## src/rtl/mux_arbiter8_pkg.sv

```systemverilog
// Shared types and constants for the 8-way round-robin mux arbiter.
// Owner encoding, state encoding and a one-hot helper are used by all arbiter files.
package mux_arbiter8_pkg;

  localparam int NREQ  = 8;
  localparam int SEL_W = 3;

  typedef enum logic {
    IDLE = 1'b0,
    BUSY = 1'b1
  } state_t;

  function automatic logic [NREQ-1:0] onehot8(input logic [SEL_W-1:0] idx);
    onehot8 = {{(NREQ-1){1'b0}}, 1'b1} << idx;
  endfunction

endpackage

```

## src/rtl/mux_arbiter8_if.sv

```systemverilog
// Request/grant bundle between the requesters and the mux select arbiter.
// The master side drives req; the slave (arbiter) side drives grant and select.
interface mux_arbiter8_if;
  import mux_arbiter8_pkg::*;

  logic [NREQ-1:0]  req;
  logic [NREQ-1:0]  gnt;
  logic [SEL_W-1:0] sel;
  logic             sel_valid;
  logic             tout;

  modport master (
    output req,
    input  gnt,
    input  sel,
    input  sel_valid,
    input  tout
  );

  modport slave (
    input  req,
    output gnt,
    output sel,
    output sel_valid,
    output tout
  );

endinterface

```

## src/rtl/mux_arbiter8_rr_pick8.sv

```systemverilog
// Combinational round-robin pick: rotate req so ptr is bit 0, priority-encode
// the lowest set bit, then add ptr back to get the absolute requester index.
module rr_pick8
  import mux_arbiter8_pkg::*;
(
  input  logic [NREQ-1:0]  req,
  input  logic [SEL_W-1:0] ptr,
  output logic [SEL_W-1:0] idx,
  output logic             any
);

  logic [NREQ-1:0]  rot;
  logic [SEL_W-1:0] off;

  // rot[i] is the requester i positions after ptr, wrapping modulo 8
  always_comb begin
    rot = '0;
    for (int i = 0; i < NREQ; i++) begin
      rot[i] = req[SEL_W'(i) + ptr];
    end
  end

  // Scan from the top down so the lowest set bit wins
  always_comb begin
    off = '0;
    for (int i = NREQ - 1; i >= 0; i--) begin
      if (rot[i]) begin
        off = SEL_W'(i);
      end
    end
  end

  assign idx = ptr + off;
  assign any = |req;

endmodule

```

## src/rtl/mux_arbiter8.sv

```systemverilog
// Round-robin arbiter owning the shared 8:1 mux select, with hold-while-requesting
// and an optional forced release after TIMEOUT cycles when others are waiting.
module mux_arbiter8
  import mux_arbiter8_pkg::*;
#(
  parameter int TIMEOUT = 16,
  parameter int CNT_W   = 5
) (
  input  logic         clk,
  input  logic         rst_n,
  mux_arbiter8_if.slave bus
);

  localparam bit               TO_EN   = (TIMEOUT != 0);
  localparam logic [CNT_W-1:0] TO_LAST = (TIMEOUT == 0) ? '0 : CNT_W'(TIMEOUT - 1);
  localparam logic [CNT_W-1:0] CNT_MAX = '1;

  state_t           state;
  logic [SEL_W-1:0] ptr;
  logic [CNT_W-1:0] cnt;
  logic [NREQ-1:0]  gnt_q;
  logic [SEL_W-1:0] sel_q;
  logic             sel_valid_q;
  logic             tout_q;

  logic [SEL_W-1:0] pick_idx;
  logic             pick_any;
  logic             owner_req;
  logic             others_pending;

  rr_pick8 u_pick (
    .req (bus.req),
    .ptr (ptr),
    .idx (pick_idx),
    .any (pick_any)
  );

  assign owner_req      = bus.req[sel_q];
  assign others_pending = |(bus.req & ~onehot8(sel_q));

  // An owner dropping its request takes precedence over a coincident timeout,
  // and cnt stops at its maximum so a long uncontested grant never re-times-out.
  always_ff @(posedge clk or negedge rst_n) begin
    if (!rst_n) begin
      state       <= IDLE;
      ptr         <= '0;
      cnt         <= '0;
      gnt_q       <= '0;
      sel_q       <= '0;
      sel_valid_q <= 1'b0;
      tout_q      <= 1'b0;
    end else begin
      tout_q <= 1'b0;
      case (state)
        IDLE: begin
          if (pick_any) begin
            gnt_q       <= onehot8(pick_idx);
            sel_q       <= pick_idx;
            sel_valid_q <= 1'b1;
            cnt         <= '0;
            state       <= BUSY;
          end
        end
        BUSY: begin
          if (cnt != CNT_MAX) begin
            cnt <= cnt + 1'b1;
          end
          if (!owner_req) begin
            gnt_q       <= '0;
            sel_valid_q <= 1'b0;
            ptr         <= sel_q + 1'b1;
            state       <= IDLE;
          end else if (TO_EN && (cnt == TO_LAST) && others_pending) begin
            gnt_q       <= '0;
            sel_valid_q <= 1'b0;
            ptr         <= sel_q + 1'b1;
            tout_q      <= 1'b1;
            state       <= IDLE;
          end
        end
        default: begin
          state <= IDLE;
        end
      endcase
    end
  end

  assign bus.gnt       = gnt_q;
  assign bus.sel       = sel_q;
  assign bus.sel_valid = sel_valid_q;
  assign bus.tout      = tout_q;

endmodule
```

## src/flat_wrapper.sv

```systemverilog
// flat-port wrapper written by rule: the top's interface ports become plain ports
module mux_arbiter8_flat import mux_arbiter8_pkg::*;
#(
  parameter int TIMEOUT = 16,
  parameter int CNT_W   = 5
)
  (clk, rst_n, bus_req, bus_gnt, bus_sel, bus_sel_valid, bus_tout);
  mux_arbiter8_if bus_i ();
  input  logic clk;
  input  logic rst_n;
  input wire logic [$bits(bus_i.req)-1:0] bus_req;
  output wire logic [$bits(bus_i.gnt)-1:0] bus_gnt;
  output wire logic [$bits(bus_i.sel)-1:0] bus_sel;
  output wire logic [$bits(bus_i.sel_valid)-1:0] bus_sel_valid;
  output wire logic [$bits(bus_i.tout)-1:0] bus_tout;
  assign bus_i.req = bus_req;
  assign bus_gnt = bus_i.gnt;
  assign bus_sel = bus_i.sel;
  assign bus_sel_valid = bus_i.sel_valid;
  assign bus_tout = bus_i.tout;
  mux_arbiter8 #(.TIMEOUT(TIMEOUT), .CNT_W(CNT_W)) u_core (.clk(clk), .rst_n(rst_n), .bus(bus_i));
endmodule
```

## config.mk

```make
export PLATFORM = asap7
export DESIGN_NAME = mux_arbiter8_flat
export DESIGN_NICKNAME = d
export VERILOG_FILES = /design/src/rtl/mux_arbiter8_pkg.sv /design/src/rtl/mux_arbiter8_if.sv /design/src/rtl/mux_arbiter8_rr_pick8.sv /design/src/rtl/mux_arbiter8.sv /design/src/flat_wrapper.sv
export SDC_FILE = /design/constraint.sdc
export NUM_CORES = 1
export LEC_CHECK = 0
export BUFFER_PORTS_ARGS = -buffer_cell BUFx2_ASAP7_75t_R
export CAP_MARGIN = 30
export CORE_MARGIN = 1
export CORE_UTILIZATION = 35
export CORNER = TC
export DETAILED_ROUTE_END_ITERATION = 8
export MAX_ROUTING_LAYER = M5
export SYNTH_ARGS = -nofsm -noshare
export SYNTH_HDL_FRONTEND = slang
export SYNTH_SLANG_ARGS = --single-unit
```

## constraint.sdc

```tcl
# times in ps, capacitances in fF
create_clock -name clk -period 545 [get_ports clk]
set_input_delay 109 -clock clk [delete_from_list [all_inputs] [get_ports clk]]
set_output_delay 109 -clock clk [all_outputs]
set_load 1 [all_outputs]
```

## asap7_excerpts/config.mk

```make
# From asap7/config.mk (excerpt)
# A value set with ?= is a default, which the design's own settings replace.
export DONT_USE_CELLS          = *x1p*_ASAP7* *xp*_ASAP7*
export DONT_USE_CELLS          += SDF* ICG*
export IO_PLACER_H             ?= M4
export IO_PLACER_V             ?= M5
export MIN_ROUTING_LAYER       ?= M2
export MIN_CLK_ROUTING_LAYER   ?= M4
export MAX_ROUTING_LAYER       ?= M7
```

## asap7_excerpts/tech.lef

```lef
# From asap7/lef/asap7_tech_1x_201209.lef (excerpt)
LAYER M1
  TYPE ROUTING ;
  DIRECTION VERTICAL ;
  PITCH 0.036 ;
  WIDTH 0.018 ;
END M1
LAYER M2
  TYPE ROUTING ;
  DIRECTION HORIZONTAL ;
  WIDTH 0.018 ;
  PITCH 0.045 0.036 ;
END M2
LAYER M3
  TYPE ROUTING ;
  DIRECTION VERTICAL ;
  PITCH 0.036 ;
  WIDTH 0.018 ;
END M3
LAYER M4
  TYPE ROUTING ;
  DIRECTION HORIZONTAL ;
  PITCH 0.048 ;
  WIDTH 0.024 ;
END M4
LAYER M5
  TYPE ROUTING ;
  DIRECTION VERTICAL ;
  PITCH 0.048 ;
  WIDTH 0.024 ;
END M5
LAYER M6
  TYPE ROUTING ;
  DIRECTION HORIZONTAL ;
  PITCH 0.064 ;
  WIDTH 0.032 ;
END M6
LAYER M7
  TYPE ROUTING ;
  DIRECTION VERTICAL ;
  PITCH 0.064 ;
  WIDTH 0.032 ;
  TYPE ROUTING ;
  DIRECTION VERTICAL ;
END M7
# From asap7/lef/asap7sc7p5t_28_R_1x_220121a.lef (excerpt)
SITE asap7sc7p5t
  CLASS CORE ;
  SIZE 0.054 BY 0.270 ;
END asap7sc7p5t
```

## asap7_excerpts/setRC.tcl

```tcl
# From asap7/setRC.tcl (excerpt)
# Resistance in kohm and capacitance in fF, per um of wire. Final timing uses extracted values instead.
set_layer_rc -layer M2 -resistance 4.62311E-02 -capacitance 1.84542E-01
set_layer_rc -layer M3 -resistance 3.63251E-02 -capacitance 1.53955E-01
set_layer_rc -layer M4 -resistance 2.03083E-02 -capacitance 1.89434E-01
set_layer_rc -layer M5 -resistance 1.93005E-02 -capacitance 1.71593E-01
set_layer_rc -layer M6 -resistance 1.18619E-02 -capacitance 1.76146E-01
set_layer_rc -layer M7 -resistance 1.25311E-02 -capacitance 1.47030E-01
set_wire_rc -signal -resistance 3.23151E-02 -capacitance 1.73323E-01
set_wire_rc -clock -resistance 5.13971E-02 -capacitance 1.44549E-01
```

## asap7_excerpts/cells.lib

```liberty
/* Parts of the Liberty data used for synthesis and timing (excerpt, values as in the source).
   Cells: for some kinds of gate, the type with the most instances after synthesis. It also covers
   part of the worst setup path after layout. Delay tables are given for some arcs of that path.
   Units and nominal conditions, the same in each file, are given once. Other cells, attributes and
   tables are omitted. */
/* asap7/lib/NLDM/asap7sc7p5t_INVBUF_RVT_TT_nldm_220122.lib.gz */
library (asap7sc7p5t_INVBUF_RVT_TT_nldm_211120) {
  delay_model : table_lookup;
  capacitive_load_unit (1,ff);
  leakage_power_unit : "1pW";
  time_unit : "1ps";
  voltage_unit : "1V";
  input_threshold_pct_fall : 50;
  input_threshold_pct_rise : 50;
  nom_temperature : 25;
  nom_voltage : 0.7;
  output_threshold_pct_fall : 50;
  output_threshold_pct_rise : 50;
  slew_lower_threshold_pct_fall : 10;
  slew_lower_threshold_pct_rise : 10;
  slew_upper_threshold_pct_fall : 90;
  slew_upper_threshold_pct_rise : 90;
  operating_conditions (PVT_0P7V_25C) {
    process : 1;
    temperature : 25;
    voltage : 0.7;
  }
  cell (INVx1_ASAP7_75t_R) {
    area : 0.04374;
    leakage_power () {
      value : 51.1588;
    }
    pin (Y) {
      direction : output;
      function : "!A";
      max_capacitance : 46.08;
    }
    pin (A) {
      direction : input;
      capacitance : 0.619928;
      rise_capacitance : 0.619928;
      fall_capacitance : 0.619647;
    }
  }
}
/* asap7/lib/NLDM/asap7sc7p5t_OA_RVT_TT_nldm_211120.lib.gz */
library (asap7sc7p5t_OA_RVT_TT_nldm_211120) {
  cell (OA211x2_ASAP7_75t_R) {
    area : 0.11664;
    leakage_power () {
      value : 158.446;
    }
    pin (Y) {
      direction : output;
      function : "(A1 * B * C) + (A2 * B * C)";
      max_capacitance : 92.16;
    }
    pin (A1) {
      direction : input;
      capacitance : 0.488092;
      rise_capacitance : 0.483123;
      fall_capacitance : 0.488092;
    }
    pin (A2) {
      direction : input;
      capacitance : 0.516908;
      rise_capacitance : 0.516651;
      fall_capacitance : 0.516908;
    }
    pin (B) {
      direction : input;
      capacitance : 0.393812;
      rise_capacitance : 0.393812;
      fall_capacitance : 0.387549;
    }
    pin (C) {
      direction : input;
      capacitance : 0.404454;
      rise_capacitance : 0.404454;
      fall_capacitance : 0.395856;
    }
  }
}
/* asap7/lib/NLDM/asap7sc7p5t_SEQ_RVT_TT_nldm_220123.lib */
library (asap7sc7p5t_SEQ_RVT_TT_nldm_220123) {
  lu_table_template (delay_template_7x7) {
    variable_1 : input_net_transition;
    variable_2 : total_output_net_capacitance;
  }
  cell (DFFASRHQNx1_ASAP7_75t_R) {
    area : 0.37908;
    leakage_power () {
      value : 288.555;
    }
    pin (QN) {
      direction : output;
      function : "IQN";
      max_capacitance : 46.08;
      timing () {
        related_pin : "CLK";
        timing_sense : non_unate;
        timing_type : rising_edge;
        cell_fall (delay_template_7x7) {
          index_1 ("5, 10, 20, 40, 80, 160, 320");
          index_2 ("0.72, 1.44, 2.88, 5.76, 11.52, 23.04, 46.08");
          values ( \
            "52.3163, 58.133, 67.2161, 80.6453, 102.26, 141.037, 216.121", \
            "54.0278, 59.8579, 68.9454, 82.3745, 103.994, 142.767, 217.848", \
            "57.3852, 63.2169, 72.3062, 85.7377, 107.359, 146.133, 221.215", \
            "63.0432, 68.8819, 77.9739, 91.4094, 113.046, 151.79, 226.828", \
            "71.2421, 77.1001, 86.1947, 99.6339, 121.274, 160.028, 235.072", \
            "82.509, 88.3227, 97.4044, 110.844, 132.466, 171.227, 246.26", \
            "97.6352, 103.419, 112.47, 125.896, 147.549, 186.348, 261.403" \
          );
        }
      }
    }
    pin (CLK) {
      direction : input;
      capacitance : 0.462899;
      rise_capacitance : 0.462899;
      fall_capacitance : 0.461096;
    }
    pin (D) {
      direction : input;
      capacitance : 0.561679;
      rise_capacitance : 0.561679;
      fall_capacitance : 0.558755;
    }
    pin (RESETN) {
      direction : input;
      capacitance : 0.73979;
      rise_capacitance : 0.73979;
      fall_capacitance : 0.737324;
    }
    pin (SETN) {
      direction : input;
      capacitance : 1.07945;
      rise_capacitance : 1.07724;
      fall_capacitance : 1.07945;
    }
    ff (IQN,IQNN) {
      clear : "!SETN";
      clocked_on : "CLK";
      next_state : "!D";
      preset : "!RESETN";
    }
  }
}
/* asap7/lib/NLDM/asap7sc7p5t_SIMPLE_RVT_TT_nldm_211120.lib.gz */
library (asap7sc7p5t_SIMPLE_RVT_TT_nldm_211120) {
  lu_table_template (delay_template_7x7_x1) {
    variable_1 : input_net_transition;
    variable_2 : total_output_net_capacitance;
  }
  cell (NAND2x1_ASAP7_75t_R) {
    area : 0.08748;
    leakage_power () {
      value : 91.2355;
    }
    pin (Y) {
      direction : output;
      function : "(!A) + (!B)";
      max_capacitance : 46.08;
      timing () {
        related_pin : "B";
        timing_sense : negative_unate;
        timing_type : combinational;
        cell_rise (delay_template_7x7_x1) {
          index_1 ("5, 10, 20, 40, 80, 160, 320");
          index_2 ("0.72, 1.44, 2.88, 5.76, 11.52, 23.04, 46.08");
          values ( \
            "8.419, 11.4826, 17.3441, 28.825, 51.5979, 97.0323, 187.847", \
            "10.162, 13.1686, 19.0423, 30.5922, 53.3917, 98.8044, 189.635", \
            "13.3084, 16.7799, 22.6515, 34.1504, 57.0868, 102.469, 193.251", \
            "17.7759, 22.5123, 29.8862, 41.8162, 64.6018, 110.272, 200.694", \
            "24.1527, 30.6965, 40.686, 55.8825, 79.3889, 124.63, 215.237", \
            "33.4962, 42.2914, 56.0224, 77.1194, 108.249, 155.287, 246.146", \
            "47.5216, 58.9688, 78.0247, 106.629, 149.89, 212.137, 307.112" \
          );
        }
      }
    }
    pin (A) {
      direction : input;
      capacitance : 0.990183;
      rise_capacitance : 0.990183;
      fall_capacitance : 0.953971;
    }
    pin (B) {
      direction : input;
      capacitance : 0.990331;
      rise_capacitance : 0.988843;
      fall_capacitance : 0.990331;
    }
  }
}
```

Cells and area after synthesis, for the excerpt's cell types

Cells by type:

| cell                          | count | total area (um2) |
|---|---|---|
| INVx1                         | 29    | 1.268 |
| NAND2x1                       | 24    | 2.100 |
| DFFASRHQNx1                   | 22    | 8.340 |
| OA211x2                       | 22    | 2.566 |
| types not in the excerpt (30) | 156   | 17.394 |
| total                         | 253   | 31.668 |

Worst setup path after layout, arc by arc

With extracted wires. A load is pins plus wire; the timer also models wire resistance, so a delay can differ from the table's value at that load.

Path kind: register to register
Clock arrival at the launching flip-flop: 47.0 ps

Arc by arc:

| cell        | timing arc | edges      | input wire delay (ps) | input transition (ps) | fanout | load capacitance (fF) | arc delay (ps) |
|---|---|---|---|---|---|---|---|
| DFFASRHQNx1 | CLK->QN    | rise->fall | 0.0                   | 36.3                  | 1      | 0.64                  | 61.4 |
| BUFx3       | A->Y       | fall->fall | 0.0                   | 20.0                  | 34     | 26.01                 | 43.3 |
| NAND2x1     | B->Y       | fall->rise | 12.0                  | 79.5                  | 2      | 2.10                  | 35.1 |
| XNOR2x2     | B->Y       | rise->fall | 0.1                   | 39.5                  | 4      | 3.43                  | 46.7 |
| OR3x1       | A->Y       | fall->fall | 0.1                   | 19.4                  | 2      | 1.83                  | 34.6 |
| AND4x1      | D->Y       | fall->fall | 0.2                   | 20.1                  | 3      | 3.06                  | 29.6 |
| OR3x1       | A->Y       | fall->fall | 0.3                   | 24.9                  | 3      | 2.93                  | 40.6 |
| AOI21x1     | A2->Y      | fall->rise | 0.3                   | 27.4                  | 1      | 2.11                  | 21.4 |
| FAx1        | B->CON     | rise->fall | 0.1                   | 32.9                  | 1      | 0.94                  | 25.5 |
| XNOR2x2     | B->Y       | fall->rise | 0.1                   | 35.3                  | 1      | 1.06                  | 35.6 |
| XNOR2x2     | B->Y       | rise->fall | 0.1                   | 11.5                  | 4      | 3.45                  | 40.7 |
| NOR2x1      | B->Y       | fall->rise | 0.3                   | 19.3                  | 3      | 2.36                  | 19.2 |
| AO32x1      | A3->Y      | rise->rise | 0.1                   | 34.0                  | 1      | 0.71                  | 27.8 |

Arrival time: 522.5 ps
Required time: 577.0 ps
Slack: 54.5 ps

==> metrics.yaml <==
detailed_routing:
  postRouteAntennaNets: 0
  wl_m4_um: 38
  drcViolationCount: 0
  drt_iter0_markers: 64
  wl_m2_um: 254
  viasPerCell: 6.79
  routed_wl_um: 640
  dr.pass1.iters: 4
  vias: 2437
  wl_per_cell_um: 1.78
  wl_m3_um: 333
logic_synthesis:
  ys_ff_latch: 22
  ys_seq_area_share_pct: 26.3
  ys_types: 34
  async_reset_ff_share_pct: 100
  syn_avg_cell_area_um2: 0.125
  netlist_instances: 253
  syn_area_um2: 31.7
  synthFlopType: "DFFASRHQNx1"
  yosys_warnings: 1
floorplanning:
  die_w_um: 11.5
  rows: 34
  fp.dieH_um: 11.5
  io_pins: 23
  dieArea_um2: 133
  start_util_pct: 36.5
  core_um2: 86.8
clock_tree:
  post_cts_resized: 0
  cts_setup_buffers: 0
  cts_buffers: 3
  hold_buffers: 0
  clk_pin_slew_ps: 37
  cts_sinks: 22
  cts_tree: "done"
  clk_latency_ps: 48
  htree_num_levels: 1
  clock-root-buffer: "BUFx2"
  ctsLongestPathBuffers: 2
worst_setup_path:
  cp_slowest_cell: "DFFASRHQNx1"
  crit_arrival_ps: 522
  path_cells: "BUFx3 -> NAND2x1 -> XNOR2x2 -> OR3x1 -> AND4x1 -> OR3x1 -> AOI21x1 -> FAx1 -> XNOR2x2 -> XNOR2x2 -> NOR2x1 -> AO32x1"
  end_kind: "flop"
  crit_end: "u_core.bus.gnt[4]$_DFFE_PN0P_"
  crit_required_ps: 577
  reg2reg_slack_ps: 54
  reg2regPathDepth: 12
  crit_top_cell: "XNOR2x2"
  crit_type: "reg2reg"
  rr_startpoint: "u_core.ptr[0]$_DFFE_PN0P_"
  start_kind: "flop"
  startpoint: "u_core.ptr[0]$_DFFE_PN0P_"
  cp_max_fo: 34
  slowest_delay_ps: 61
  reg2reg_to: "u_core.bus.gnt[4]$_DFFE_PN0P_"
global_route:
  grt_pass1_wl_mm: 1.03
  grt_start_max_net_pins: 35
  gr-usage-all-layers_pct: 7.58
  grt_pass1_vias: 2175
  overflow: 0
sta:
  max_slew_margin_pct: 67.3
  fmax_mhz: 2040
  setup_tns_ps: 0
  period_minus_slack_ps: 491
  drv_slew: 0
  finalHoldViolations: 0
  clock_skew_ps: 4.41
  worstMarginPinSlew_ps: 105
  rsz0062_at_grt: "no"
  setup_violations: 0
  post-route-period-util_pct: 90.0
min_path:
  worstHoldPathType: "reg2reg"
outcome:
  status: "complete, no violations"
finish:
  num_antenna_cells: 0
  multi_input_area_um2: 20.8
  seqCellArea_um2: 8.34
  syn_to_final_growth_pct: 12.8
  drive_gt1_share_pct: 35.7
  finalCoreUtilization_pct: 41.2
  fill_cells: 456
  layout.nets: 303
run:
  cap_viol_max_count: 0
place:
  dp.final_hpwl_um: 516
  place_congestion: 0.627
  portBuffers: 22
## Yosys cell counts, types with 6 or more instances
| cell | n | share of area [%] |
|---|---|---|
| INVx1 | 29 | 4.0 |
| NAND2x1 | 24 | 6.6 |
| DFFASRHQNx1 | 22 | 26 |
| OA211x2 | 22 | 8.1 |
| OR3x1 | 21 | 5.8 |
| OA21x2 | 18 | 5.8 |
| AND2x2 | 12 | 3.3 |
| NOR2x1 | 12 | 3.3 |
| BUFx2 | 11 | 2.5 |
| AO21x1 | 9 | 2.5 |
| NOR3x1 | 8 | 4.1 |
| XNOR2x2 | 7 | 3.5 |
| AND3x1 | 6 | 1.7 |
| AO32x1 | 6 | 2.2 |
| OR2x2 | 6 | 1.7 |
## layer usage
layer | global-route usage, % | share of wire [%] | vias to the layer above
M5 | 0.989 | 2.2 | 0
M3 | 12.2 | 52 | 106
M1 | - | - | 959
M6 | - | 0 | 0
M2 | 14.0 | 40 | 1358
M7 | - | 0 | -
M4 | 0.956 | 5.9 | 14
## critical path, delay by kind of cell, from the launching register on
kind,cells,cell delay [ps]
AND/OR/NAND/NOR,5,159
XOR/XNOR,3,123
flip-flops,1,61
AO/OA/AOI/OAI,2,49
buffers and inverters,1,43
adder cells (fa/ha/maj),1,26
## flip-flops by register name, indices dropped and copies added (netlist names)
register              count
u_core.bus.gnt            8
u_core.cnt                5
u_core.bus.sel            3
u_core.ptr                3
u_core.bus.sel_valid      1
u_core.bus.tout           1
u_core.state              1
## worst min-delay path by stage
stage | start | end | cells after the start
2_1_floorplan | u_core.bus.gnt[5]$_DFFE_PN0P_ | u_core.bus.gnt[5]$_DFFE_PN0P_ | 1
3_3_place_gp | u_core.bus.gnt[5]$_DFFE_PN0P_ | u_core.bus.gnt[5]$_DFFE_PN0P_ | 1
3_5_place_dp | u_core.bus.gnt[1]$_DFFE_PN0P_ | u_core.bus.gnt[1]$_DFFE_PN0P_ | 1
4_1_cts | u_core.bus.gnt[1]$_DFFE_PN0P_ | u_core.bus.gnt[1]$_DFFE_PN0P_ | 1
5_1_grt | u_core.bus.gnt[1]$_DFFE_PN0P_ | u_core.bus.gnt[1]$_DFFE_PN0P_ | 1
6_report | u_core.bus.gnt[1]$_DFFE_PN0P_ | u_core.bus.gnt[1]$_DFFE_PN0P_ | 1
## final cells by class
class	instances	area share (%)
multi-input cells	188	58.3
well taps	68	5.55
clock buffers	4	1.10
repair buffers	26	5.47
tie cells	22	2.69
flip-flops and latches	22	23.4
inverters	29	3.55
## logic make-up after synthesis
| logic type | after synthesis | share of synthesized area, % |
|---|---|---|
| other | 1 | 0.138 |
| flip-flops | 22 | 26.3 |
| AND/OR/NAND/NOR | 101 | 30.6 |
| adder cells (fa/ha/maj) | 1 | 0.645 |
| buffers and inverters | 42 | 7.83 |
| XOR/XNOR | 8 | 4.05 |
| AO/OA/AOI/OAI | 78 | 30.4 |
## layout by cell type (no fill, tap or decap)
master,instances
AND2x2,12
AND3x1,6
AND4x1,4
AO211x2,4
AO21x1,9
AO221x1,1
AO222x2,1
AO22x1,1
AO32x1,6
AOI211x1,1
AOI21x1,3
AOI221x1,1
BUFx2,25
BUFx3,4
BUFx8,1
DFFASRHQNx1,22
FAx1,1
INVx1,29
NAND2x1,24
NAND2x2,1
NOR2x1,12
NOR3x1,8
OA211x2,22
OA21x2,18
OA31x2,2
OAI21x1,4
OAI22x1,5
OR2x2,6
OR3x1,21
OR4x1,4
OR5x1,3
TIEHIx1,22
XNOR2x2,7
XOR2x2,1
## stage by stage
stage | hold slack (ps) | instance area [um^2] | cells | setup WS (ps)
final | 55.0 | 35.7 | 359 | 54.5
after global routing | 57.7 | 35.7 | 359 | 38.6
after CTS | 55.9 | 35.7 | 359 | 54.3
after detailed placement | 57.8 | 35.3 | 355 | 44.4
after global placement | 57.4 | 35.3 | 355 | 50.0
after floorplan | 55.2 | 32.6 | 274 | 93.6
Power is left out: the tool's default activity adds up to more than one toggle a clock period on the data nets, which glitch-free logic cannot reach.
